## config.mk

```make
export PLATFORM = ihp-sg13g2
export DESIGN_NAME = multi_stack
export DESIGN_NICKNAME = d
export VERILOG_FILES = /design/src/rtl/multi_stack.sv
export SDC_FILE = /design/constraint.sdc
export NUM_CORES = 1
export LEC_CHECK = 0
export ABC_AREA = 1
export BUFFER_PORTS_ARGS = -buffer_cell sg13g2_buf_2
export CAP_MARGIN = 10
export CORE_ASPECT_RATIO = 1.1
export CORE_UTILIZATION = 40
export CTS_CLUSTER_SIZE = 5
export DETAILED_ROUTE_END_ITERATION = 16
export GPL_TIMING_DRIVEN = 1
export MAX_ROUTING_LAYER = Metal4
export PLACE_DENSITY = 0.67
export SYNTH_ARGS = -nofsm -noshare
export SYNTH_HDL_FRONTEND = slang
export SYNTH_SLANG_ARGS = --single-unit
```

## constraint.sdc

```tcl
create_clock -name clk -period 3.22 [get_ports clk]
set_input_delay 0.161 -clock clk [delete_from_list [all_inputs] [get_ports clk]]
set_output_delay 0.161 -clock clk [all_outputs]
set_load 0.02 [all_outputs]
```

## src/rtl/multi_stack.sv

```systemverilog
// Bank of CHANNELS independent LIFO stacks sharing one storage array.
// One push/pop/peek/replace per cycle on channel ch_sel; read data is registered.
module multi_stack #(
  parameter int DATA_W   = 8,
  parameter int DEPTH    = 32,
  parameter int CHANNELS = 4
) (
  input  logic                                           clk,
  input  logic                                           rst,
  input  logic [((CHANNELS > 1) ? $clog2(CHANNELS) : 1)-1:0] ch_sel,
  input  logic                                           push,
  input  logic                                           pop,
  input  logic                                           peek,
  input  logic [DATA_W-1:0]                              data_in,
  input  logic                                           err_clr,
  output logic [DATA_W-1:0]                              data_out,
  output logic                                           data_valid,
  output logic [CHANNELS-1:0]                            full,
  output logic [CHANNELS-1:0]                            empty,
  output logic [$clog2(DEPTH+1)-1:0]                     count,
  output logic                                           err_overflow,
  output logic                                           err_underflow
);

  localparam int SW    = (CHANNELS > 1) ? $clog2(CHANNELS) : 1;
  localparam int CW    = $clog2(DEPTH + 1);
  localparam int IW    = $clog2(DEPTH);
  localparam int WORDS = CHANNELS * DEPTH;
  localparam int AW    = (WORDS > 1) ? $clog2(WORDS) : 1;

  localparam logic [CW-1:0] FULL_CNT = CW'(DEPTH);

  typedef enum logic [2:0] {
    OP_NONE,
    OP_PUSH,
    OP_POP,
    OP_PEEK,
    OP_REPLACE,
    OP_PASS
  } op_e;

  logic [DATA_W-1:0] mem [WORDS];
  logic [CW-1:0]     cnt [CHANNELS];

  logic              ch_ok;
  logic [SW-1:0]     ch_idx;
  logic [CW-1:0]     sel_cnt;
  logic              sel_full;
  logic              sel_empty;
  logic [IW-1:0]     top_idx;
  logic [IW-1:0]     wr_idx;
  logic [AW-1:0]     top_addr;
  logic [AW-1:0]     push_addr;
  logic [AW-1:0]     mem_waddr;
  logic              mem_we;
  op_e               op;
  logic              set_ov;
  logic              set_un;

  // A ch_sel beyond the last channel (non power-of-two CHANNELS) is a no-op.
  assign ch_ok     = (32'(ch_sel) < CHANNELS);
  assign ch_idx    = ch_ok ? ch_sel : '0;
  assign sel_cnt   = cnt[ch_idx];
  assign sel_full  = (sel_cnt == FULL_CNT);
  assign sel_empty = (sel_cnt == '0);
  assign count     = ch_ok ? sel_cnt : '0;

  // Channel c entry i lives at c*DEPTH+i; DEPTH is a power of two, so the
  // address is simply the channel index concatenated with the entry index.
  assign top_idx   = IW'(sel_cnt - CW'(1));
  assign wr_idx    = IW'(sel_cnt);
  assign top_addr  = AW'({ch_idx, top_idx});
  assign push_addr = AW'({ch_idx, wr_idx});

  always_comb begin
    for (int c = 0; c < CHANNELS; c++) begin
      full[c]  = (cnt[c] == FULL_CNT);
      empty[c] = (cnt[c] == '0);
    end
  end

  // NOTE: every output of a combinational block gets a default first, so no
  // path through the if/else tree can leave a value held and infer a latch.
  always_comb begin
    op     = OP_NONE;
    set_ov = 1'b0;
    set_un = 1'b0;
    if (ch_ok) begin
      if (push && pop) begin
        op = sel_empty ? OP_PASS : OP_REPLACE;
      end else if (push) begin
        if (sel_full) set_ov = 1'b1;
        else          op     = OP_PUSH;
      end else if (pop || peek) begin
        if (sel_empty) set_un = 1'b1;
        else           op     = pop ? OP_POP : OP_PEEK;
      end
    end
  end

  assign mem_we    = (op == OP_PUSH) || (op == OP_REPLACE);
  assign mem_waddr = (op == OP_PUSH) ? push_addr : top_addr;

  // NOTE: storage has no reset; validity is tracked entirely by the counts,
  // which keeps the array mappable onto plain RAM.
  always_ff @(posedge clk) begin
    if (mem_we && !rst) mem[mem_waddr] <= data_in;
  end

  // NOTE: sequential state uses non-blocking assignments only, so the read of
  // the old top during a replace sees the pre-write contents.
  always_ff @(posedge clk) begin
    if (rst) begin
      for (int c = 0; c < CHANNELS; c++) cnt[c] <= '0;
      data_out      <= '0;
      data_valid    <= 1'b0;
      err_overflow  <= 1'b0;
      err_underflow <= 1'b0;
    end else begin
      data_valid <= 1'b0;
      case (op)
        OP_PUSH: begin
          cnt[ch_idx] <= sel_cnt + CW'(1);
        end
        OP_POP: begin
          cnt[ch_idx] <= sel_cnt - CW'(1);
          data_out    <= mem[top_addr];
          data_valid  <= 1'b1;
        end
        OP_PEEK, OP_REPLACE: begin
          data_out   <= mem[top_addr];
          data_valid <= 1'b1;
        end
        OP_PASS: begin
          data_out   <= data_in;
          data_valid <= 1'b1;
        end
        default: ;
      endcase
      // A new error event wins over a simultaneous clear.
      err_overflow  <= set_ov | (err_overflow  & ~err_clr);
      err_underflow <= set_un | (err_underflow & ~err_clr);
    end
  end

endmodule
```

==> results of run 1 <==
==> layer usage <==
layer | share of wire, % | vias up | track usage (%)
Metal5 | 0 | - | -
Metal4 | 6.0 | 0 | 0.5837
Metal3 | 46 | 1561 | 17.54
Metal2 | 48 | 21690 | 24.25
Metal1 | - | 22980 | -
==> where the power goes <==
| group | internal [µW] | total (µW) | switching [µW] |
|---|---|---|---|
| Sequential | 18700 | 18900 | 211 |
| Clock | 12300 | 17300 | 4970 |
| Combinational | 544 | 1860 | 1320 |
| Total | 31500 | 38000 | 6500 |
==> registers in the layout (all words and copies together) (netlist names) <==
| register | flops |
|---|---|
| data_out | 8 |
| cnt | 24 |
| err_overflow | 1 |
| mem | 1024 |
| data_valid | 1 |
| err_underflow | 1 |
==> synth_stat cells, drive strengths merged <==
library cell and instances:
and3 1, or4 1, tiehi 1, a21o 3, xor2 1, xnor2 5
dfrbpq 1059, a22oi 95, nand3b 16, o21ai 1311, buf 634, nor2b 117
a21oi 174, nor2 101, nand2 1970, nor3 13, inv 169, nand3 336
nand2b 147
==> logic make-up after synthesis <==
logic type             after synthesis  share of synthesized area (%)
AND/OR/NAND/NOR                   2702                          21.71
AO/OA/AOI/OAI                     1583                          14.84
flip-flops                        1059                          52.94
buffers and inverters              803                          10.42
XOR/XNOR                             6                        0.08887
other                                1                       0.007406
==> final cells by class <==
| class | instances | area, µm² | share of cell area [%] |
|---|---|---|---|
| multi-input cells | 4291 | 35910 | 31.15 |
| tie cells | 1059 | 7686 | 6.667 |
| flip-flops and latches | 1059 | 51880 | 45.00 |
| clock inverters | 1 | 5.443 | 0.004722 |
| repair buffers | 834 | 6472 | 5.614 |
| inverters | 169 | 948.9 | 0.8232 |
| clock buffers | 273 | 12380 | 10.74 |
==> layout by cell type, fill, tap and decap left out, drive strengths merged, types with 117 or more instances in the layout <==
cell and count:
dfrbpq 1059, nor2b 117, o21ai 1311, tiehi 1059, buf 1102, a21oi 174, nand3 336, inv 170
nand2b 147, nand2 1970
==> worst max-delay path by stage <==
stage	start	end	cells after the start
6_report	cnt[1][0]$_SDFFCE_PN0P_	data_out[7]$_SDFFE_PP0P_	16
5_1_grt	cnt[1][0]$_SDFFCE_PN0P_	data_out[2]$_SDFFE_PP0P_	19
4_1_cts	cnt[1][0]$_SDFFCE_PN0P_	data_out[2]$_SDFFE_PP0P_	19
3_5_place_dp	ch_sel[1]	data_out[2]$_SDFFE_PP0P_	22
3_3_place_gp	ch_sel[1]	data_out[7]$_SDFFE_PP0P_	19
2_1_floorplan	ch_sel[1]	mem[90][6]$_DFFE_PP_	23
==> tightest hold or removal path: stages <==
cell     delay (ps)
buf_2            90
inv_4            40
nand2_1         120
o21ai_1          90
==> metrics by stage <==
step	power (µW)	hold slack [ps]	instances
after floorplan	20150	264.4	7212
after global placement	20770	274.3	7407
after detailed placement	20810	278.4	7407
after CTS	37970	4.841	7686
after global routing	38780	20.19	7686
final	38010	108.5	7686
==> what timing repair did <==
| item | in CTS | in global routing |
|---|---|---|
| hold buffers | 5 | 0 |
| setup endpoints to repair | 0 | 0 |
| endpoints found under the hold margin | 6 | 0 |
| setup buffers | 0 | 0 |
==> impl_metrics.tcl, run 1 <==
set metrics [dict create \
    portBuffers 40 \
    post_drt_via_cell_ratio 6.015 \
    depth_of_the_worst_register_to_register_path 16 \
    antenna_found_initial 0 \
    synth_sequential_area_ratio_pct 52.94 \
    status "finished with violations" \
    grt_setup_unrepaired "no" \
    pin_count_of_the_biggest_net_entering_global_routing 17 \
    grt.overflow.total 0 \
    ys_seq_elements 1059 \
    critPathMostFrequentCell "nand2_1" \
    cts.root.buffer_cell "buf_16" \
    total_leakage_power_uw 8.611 \
    maxSlewHeadroom_pct 70.84 \
    track_usage_pct 14.39 \
    holdPathStages 4 \
    placement_rows 136 \
    hpwlAfterDp_mm 174.3 \
    tightestPinTransition_ps 731.2 \
    post-route-min-period_ps 2966 \
    synth_top_cell_by_area "dfrbpq_1" \
    timing.critical_path.slowest_stage_cell "nand2_1" \
    chipHeight_um 554.1 \
    worstReg2RegStart "cnt[1][0]$_SDFFCE_PN0P_" \
    tritoncts_clock_tree "built" \
    starting_density_of_the_core_pct 40.44 \
    worstSetupPathType "flop to flop" \
    slowest_delay_ps 430 \
    detail_route.first_pass.iterations 5 \
    number_of_sinks_handled_by_clock_tree_synthesis 1059 \
    hold-path-endpoint "cnt[2][3]$_SDFFCE_PN0P_" \
    maximum_clock_insertion_buffer_count 4 \
    wl_mm 231.7 \
    die_width_um 506.9 \
    synth_top_area_share_pct 52.94 \
    synth.cell_area_um2 98000 \
    setup_viol 0 \
    yosysWarningCount 1 \
    critical_path.max_fanout 8 \
    post_route_cells_drive_above_1_share_pct 6.935 \
    placement.cell_area_um2 102800 \
    post_cts.resized_instances 0 \
    nets 7691 \
    routed-wl-metal4_mm 13.87 \
    final_area_um2 115300 \
    first_global_vias 45370 \
    postSynthAreaPerCell_um2 15.93 \
    post-route-period-util_pct 92.10 \
    wl_metal2_mm 110.3 \
    pins_over_their_fanout_limit 1 \
    die_area_um2 280900 \
    drc_violations_left 0 \
    grt_first_pass_wirelength_mm 339.8 \
    vias 46230 \
    power_density_nw_per_um2 329.7 \
    path_clk_slew_ps 20 \
    vdd.ir_drop.worst_mv 16.79 \
    cp.required_ps 3520 \
    hp-start "ch_sel[0]" \
    hold_viol_final 0 \
    diodes 0 \
    rr_endpoint "data_out[7]$_SDFFE_PP0P_" \
    drv.max_cap_violation_count 0 \
    wl_metal3_mm 107.5 \
    final_sum_of_negative_setup_slack_ps 0 \
    syn_inst 6154 \
    rrSetupSlack_ps 250 \
    worst_path_setup_slack_after_routing_ps 254.3 \
    drtIter0Drc 3069 \
    coreArea_um2 242300 \
    synth_area_leaders "dfrbpq_1 (53%), nand2_1 (14%), o21ai_1 (12%), buf_8 (4.4%), nand3_1 (3.1%)" \
    setup_crit_end_kind "flop" \
    critical-path-top-delay-family "simple AND/OR/NAND/NOR gates" \
    finalClockSkew_ps 11.62 \
    cp_num_buf_inv 2 \
    worst_hold_path_type "primary input to flop" \
    maxSlewViolCount 0 \
    design.portCount 41 \
    ys_types 29 \
    layout_fillers 14010 \
    max_freq_mhz 337.2 \
    clkLatencyLatePin_ps 440 \
    cp-start-kind "flop" \
    area_growth_pct 17.63 \
    finalCoreUtilization_pct 47.57 \
    finalWeightedCongestion 0.6037 \
    placement.setup.worst_slack_ps 115.6 \
    antenna_left 0 \
    crit_arrival_ps 3270 \
    wire_per_inst_um 30.14 \
    h-tree-depth 5 \
    cts_made_buffers 261 \
    tap_cells 0 \
    failing_checks "fanout limit" \
    worst_path_cell_trace "nand3_1 > nand2_1 > nor2_2 > nand2_1 > nand2_1 > buf_1 > buf_1 > a22oi_1 > nand2_1 > nand3_1 > nand3_1 > nand3_1 > nor2b_1 > nand2_1 > nand2_1 > a21oi_1" \
]
Note: power is estimated with default switching activity, not from simulation.
==> run 2, diff against run 1 <==
--- a/config.mk
+++ b/config.mk
@@ -8,7 +8,7 @@
 export ABC_AREA = 1
 export BUFFER_PORTS_ARGS = -buffer_cell sg13g2_buf_2
 export CAP_MARGIN = 10
-export CORE_ASPECT_RATIO = 1.1
+export CORE_ASPECT_RATIO = 0.5
 export CORE_UTILIZATION = 40
 export CTS_CLUSTER_SIZE = 5
 export DETAILED_ROUTE_END_ITERATION = 16
==> run 2 against run 1 <==
Net effect:
- the flow still finishes with violations (fanout limit)
- hold slack improved by 44 ps
- worst setup slack got worse by 57 ps
- clock skew rose by 6.8 ps
- critical path depth rose by 3
- final cell count rose by 0.49%
- power barely moved
- first-iteration DRC count fell by 15%
- via count fell by 2.1%
==> impl_metrics.tcl, run 2 (synthesis results as in run 1) <==
set metrics [dict create \
    tightestPinTransition_ps 606.8 \
    placement_rows 92 \
    placement.cell_area_um2 103300 \
    total_leakage_power_uw 8.620 \
    wl_mm 227.2 \
    nets 7729 \
    grt_first_pass_wirelength_mm 334.4 \
    critPathMostFrequentCell "nand2_2" \
    worst_hold_path_type "primary input to flop" \
    depth_of_the_worst_register_to_register_path 15 \
    area_growth_pct 18.16 \
    grt_setup_unrepaired "no" \
    final_common_cell "nand2_1" \
    routed-wl-metal4_mm 9.190 \
    antenna_left 0 \
    top_regs "mem x1024, cnt x24, data_out x8" \
    critical_path.max_fanout 8 \
    status "finished with violations" \
    layout.cells.most_common_list "nand2_1 (1874), o21ai_1 (1311), dfrbpq_1 (1059), tiehi (1059), buf_1 (710)" \
    top_usage_layer "Metal2" \
    maxSlewHeadroom_pct 75.80 \
    clkLatencyLatePin_ps 440 \
    finalWeightedCongestion 0.5801 \
    tap_cells 0 \
    metal2_usage_pct 22.59 \
    power_density_nw_per_um2 328.2 \
    drtIter0Drc 2611 \
    slowest_delay_ps 520 \
    finalClockSkew_ps 18.45 \
    worstSetupPathType "primary input to flop" \
    grt.metal4_usage_pct 0.2328 \
    wire_per_inst_um 29.41 \
    coreArea_um2 243200 \
    h-tree-depth 5 \
    timing.critical_path.slowest_stage_cell "nor2_1" \
    critical-path-top-delay-family "simple AND/OR/NAND/NOR gates" \
    antenna_found_initial 1 \
    hpwlAfterDp_mm 170.1 \
    rr_endpoint "mem[86][7]$_DFFE_PP_" \
    holdPathStages 3 \
    hold_viol_final 0 \
    first_global_vias 45120 \
    cp.required_ps 3510 \
    cp-start-kind "primary input" \
    tritoncts_clock_tree "built" \
    chipHeight_um 385.0 \
    max_freq_mhz 330.8 \
    pin_count_of_the_biggest_net_entering_global_routing 17 \
    flip_flop_count_of_the_largest_register_all_copies_and_words_added 1024 \
    vias 45240 \
    largest-register "mem" \
    diodes 0 \
    drc_violations_left 0 \
    pins_over_their_fanout_limit 1 \
    maxSlewViolCount 0 \
    wl_metal2_mm 106.9 \
    failing_checks "fanout limit" \
    cts.root.buffer_cell "buf_16" \
    hold-path-endpoint "mem[52][3]$_DFFE_PP_" \
    post_route_cells_drive_above_1_share_pct 7.276 \
    cts_setup_buffers 0 \
    setup_viol 0 \
    track_usage_pct 13.91 \
    worstReg2RegStart "cnt[3][2]$_DFFE_PP_" \
    die_area_um2 283000 \
    drv.max_cap_violation_count 0 \
    detail_route.first_pass.iterations 5 \
    hp-start "data_in[3]" \
    rrSetupSlack_ps 380 \
    maximum_clock_insertion_buffer_count 4 \
    design.portCount 41 \
    portBuffers 40 \
    worst_path_cell_trace "dlygate4sd3_1 > buf_2 > buf_2 > nor2_2 > nand2_1 > nand2_1 > nor2_2 > nand3_1 > nor3_2 > nand2_2 > nand2_2 > buf_1 > nand2_2 > o21ai_1 > nand2b_2 > nor2_1 > nand2_2 > buf_1 > o21ai_1" \
    post-route-min-period_ps 3023 \
    total_power_uw 38000 \
    final_area_um2 115800 \
    use_metal3_pct 17.90 \
    die_width_um 735.0 \
    starting_density_of_the_core_pct 40.30 \
    post-route-period-util_pct 93.88 \
    post_drt_via_cell_ratio 5.857 \
    number_of_sinks_handled_by_clock_tree_synthesis 1059 \
    wl_metal3_mm 111.1 \
    cts_made_buffers 261 \
    setup_crit_end_kind "flop" \
    cp_num_buf_inv 5 \
    crit_arrival_ps 3310 \
    vdd.ir_drop.worst_mv 11.36 \
    path_clk_slew_ps 20 \
    grt.overflow.total 0 \
]
run 2: area by class of cell:
class,count,area [µm²]
clock buffers,273,12380
clock inverters,1,5.443
fillers,14160,127400
inverters,169,950.7
multi-input cells,4291,35910
flip-flops and latches,1059,51880
tie cells,1059,7686
repair buffers,872,6985
run 2: repair_timing:
action / CTS / global route
endpoints found under the setup margin: 0 / 40
hold buffers: 8 / 0
endpoints found under the hold margin: 7 / 0
resized for setup: 0 / 9
run 2: where the power goes:
part / internal, µW / switching, µW
Clock: 12300 / 4970
Combinational: 566 / 1300
Sequential: 18700 / 208
run 2: worst max-delay path by stage:
stage / start / end / slack (ps) / cells past startpoint
2_1_floorplan: ch_sel[1] / mem[90][6]$_DFFE_PP_ / 1190 / 23
3_5_place_dp: ch_sel[1] / data_out[2]$_SDFFE_PP0P_ / -8 / 23
3_3_place_gp: ch_sel[1] / data_out[1]$_SDFFE_PP0P_ / 50 / 21
6_report: ch_sel[1] / mem[86][7]$_DFFE_PP_ / 200 / 19
5_1_grt: ch_sel[1] / mem[86][7]$_DFFE_PP_ / 10 / 19
4_1_cts: ch_sel[1] / data_out[2]$_SDFFE_PP0P_ / 110 / 24
run 2: layer usage:
layer   up-vias  part of all wire [%]
Metal3     1216                    49
Metal5        -                     0
Metal4        0                   4.0
Metal1    23060                     -
Metal2    20970                    47
run 2: worst min-delay path, stage by stage:
cell and delay (ps):
buf_2 50, inv_1 180, o21ai_1 130
run 2: per-stage QoR:
step	setup WS (ps)	instances	util (%)	TNS [ps]	hold WS [ps]
after floorplan	1187	7212	-	0	264.4
after global placement	47.16	7442	42.46	0	274.4
after detailed placement	-7.955	7442	42.46	-7.955	278.7
after CTS	111.2	7724	47.60	0	68.48
after global routing	10.40	7724	47.61	0	80.28
final	197.1	7724	47.61	0	152.8
==> run 3, diff against run 2 <==
--- a/config.mk
+++ b/config.mk
@@ -15,6 +15,7 @@
 export GPL_TIMING_DRIVEN = 1
 export MAX_ROUTING_LAYER = Metal4
 export PLACE_DENSITY = 0.67
+export SLEW_MARGIN = 0
 export SYNTH_ARGS = -nofsm -noshare
 export SYNTH_HDL_FRONTEND = slang
 export SYNTH_SLANG_ARGS = --single-unit
==> constraint.sdc (replaced) <==
create_clock -name clk -period 3.22 [get_ports clk]
set_input_delay 0.322 -clock clk [delete_from_list [all_inputs] [get_ports clk]]
set_output_delay 0.322 -clock clk [all_outputs]
set_load 0.02 [all_outputs]
==> run 3 against run 2 <==
Net effect:
- the run still ends with fanout limit unresolved
- critical path depth grew 1
- global-route usage grew 0.13 points
- final area grew 0.53%
- hold slack improved by 120 ps
- combinational power is essentially flat
- final cell count increased by 0.36%
- clock power hardly changed
- first-iteration DRC count increased by 9.3%
- via count is essentially flat
- clock-buffer cell count did not move
- critical path type is now flop to flop
- critical endpoint is now data_out[2]$_SDFFE_PP0P_
- largest cell class unchanged
==> impl_metrics.tcl, run 3 (synthesis results as in run 1) <==
set metrics [dict create \
    antenna_left 0 \
    chipHeight_um 385.0 \
    finalWeightedCongestion 0.5846 \
    nets 7757 \
    die_width_um 735.0 \
    cts_made_buffers 261 \
    largest-register "mem" \
    timing.critical_path.slowest_stage_cell "inv_1" \
    total_leakage_power_uw 8.611 \
    worst_hold_path_type "primary input to flop" \
    tightestPinTransition_ps 578.6 \
    vdd.ir_drop.worst_mv 55.30 \
    maximum_clock_insertion_buffer_count 4 \
    layout_fillers 14080 \
    track_usage_pct 14.04 \
    diodes 0 \
    wl_mm 229.8 \
    p_int_uw 31540 \
    detail_route.first_pass.iterations 5 \
    tritoncts_clock_tree "built" \
    post-route-min-period_ps 2990 \
    drc_violations_left 0 \
    cts_setup_buffers 0 \
    path_clk_slew_ps 20 \
    critPathMostFrequentCell "nand2_1" \
    critical_path.max_fanout 7 \
    crit_arrival_ps 3280 \
    total_power_uw 38050 \
    seq_power_share_pct 49.6 \
    pins_over_their_fanout_limit 1 \
    post_drt_via_cell_ratio 5.839 \
    placement.cell_area_um2 104000 \
    status "finished with violations" \
    design.portCount 41 \
    cp-start-kind "flop" \
    max_freq_mhz 334.5 \
    share_of_total_power_in_the_clock_network_pct 45.4 \
    area_growth_pct 18.78 \
    layout.cells.most_common_list "nand2_1 (1876), o21ai_1 (1311), dfrbpq_1 (1059), tiehi (1059), buf_1 (659)" \
    finalCoreUtilization_pct 47.86 \
    pin_count_of_the_biggest_net_entering_global_routing 17 \
    top_regs "mem x1024, cnt x24, data_out x8" \
    number_of_sinks_handled_by_clock_tree_synthesis 1059 \
    slowest_delay_ps 320 \
    post_route_cells_drive_above_1_share_pct 8.320 \
    final_common_cell "nand2_1" \
    grt.overflow.total 0 \
    h-tree-depth 5 \
    coreArea_um2 243200 \
    grt_first_pass_wirelength_mm 337.0 \
    wire_per_inst_um 29.64 \
    die_area_um2 283000 \
    setup_crit_end_kind "flop" \
    failing_checks "fanout limit" \
    grt_setup_unrepaired "no" \
    finalClockSkew_ps 17.40 \
    netSwitchingPower_uw 6508 \
    setup_viol 0 \
    worst_path_cell_trace "nand3_1 > nand2_1 > nor2_2 > buf_8 > nand2_1 > inv_1 > nor2_2 > inv_2 > buf_1 > buf_1 > nand2_1 > nand2_1 > nand3_1 > nand3_1 > nand3_1 > nand2_1 > nor2b_1 > nand2_1 > nand2_1 > a21oi_1" \
    drv.max_cap_violation_count 0 \
    tap_cells 0 \
    cts.root.buffer_cell "buf_16" \
    flip_flop_count_of_the_largest_register_all_copies_and_words_added 1024 \
    hold_viol_final 0 \
    post-route-period-util_pct 92.84 \
    power_density_nw_per_um2 326.9 \
    clkLatencyLatePin_ps 440 \
    worstSetupPathType "flop to flop" \
    drtIter0Drc 2853 \
    first_global_vias 45020 \
    cp.required_ps 3510 \
    antenna_found_initial 0 \
    maxSlewViolCount 0 \
    vias 45270 \
    starting_density_of_the_core_pct 40.30 \
    final_area_um2 116400 \
    placement_rows 92 \
    hpwlAfterDp_mm 173.4 \
    sw_share_pct 17.10 \
    portBuffers 40 \
    comb_power_share_pct 5.0 \
    maxSlewHeadroom_pct 76.93 \
]
==> run 3: cell count changes in the layout (fill, tap and decap cells not counted), sizes merged <==
cell	delta
buf	+35
dlygate4sd3	-7
==> run 3: power by group through the flow <==
stage	clock (µW)	sequential, µW	combinational, µW
2_1_floorplan	0	18900	1210
3_3_place_gp	0	19000	1800
3_5_place_dp	0	19000	1820
4_1_cts	17300	18900	1840
5_1_grt	17800	18900	2090
6_report	17300	18900	1890
==> run 3: critical path: cells and delay by family (launching register included) <==
family	cells	cell delay, ps
and+or+nand+nor	14	1430
buffers and inverters	5	1140
DFF	1	200
AOI/OAI and AO/OA	1	70
==> run 3: final timing paths <==
path                            from                        to  slack [ps]  cells after the start
max          cnt[1][0]$_SDFFCE_PN0P_  data_out[2]$_SDFFE_PP0P_         230                     20
min                             push  err_underflow$_SDFF_PP0_         270                      4
max reg2reg  cnt[1][0]$_SDFFCE_PN0P_  data_out[2]$_SDFFE_PP0P_         230                     20
min reg2reg     mem[84][2]$_DFFE_PP_      mem[84][2]$_DFFE_PP_         280                      2
==> run 3: what timing repair did <==
item                       4_1_cts  5_1_grt
setup endpoints to repair        0        0
hold buffers                     1        0
hold endpoints to repair         1        0
gates resized for setup          0        0
==> run 3: through the flow <==
step | setup slack (ps) | std cells | hold slack [ps] | TNS (ps)
3_5_place_dp | -61.52 | 7477 | 278.4 | -61.52
3_3_place_gp | 31.23 | 7477 | 274.8 | 0
4_1_cts | 243.3 | 7752 | 158.0 | 0
5_1_grt | 17.88 | 7752 | 205.1 | 0
6_report | 230.5 | 7752 | 269.9 | 0
2_1_floorplan | 1026 | 7212 | 264.4 | 0
==> run 3: layout make-up <==
type | count | area [µm²] | area share, %
sequential | 1059 | 51880 | 44.57
multi-input combinational | 4291 | 35910 | 30.84
clock buffer | 273 | 12380 | 10.64
tie | 1059 | 7686 | 6.602
timing repair buffer | 900 | 7604 | 6.532
inverter | 169 | 948.9 | 0.8151
clock inverter | 1 | 5.443 | 0.004676
==> run 3: metal layers <==
layer,global-route usage [%],routed length (µm),vias to the layer above,part of all wire (%)
Metal5,-,0,-,0
Metal3,18.42,114300,1178,50
Metal1,-,-,23090,-
Metal4,0.2226,9332,0,4.1
Metal2,22.38,106100,20990,46
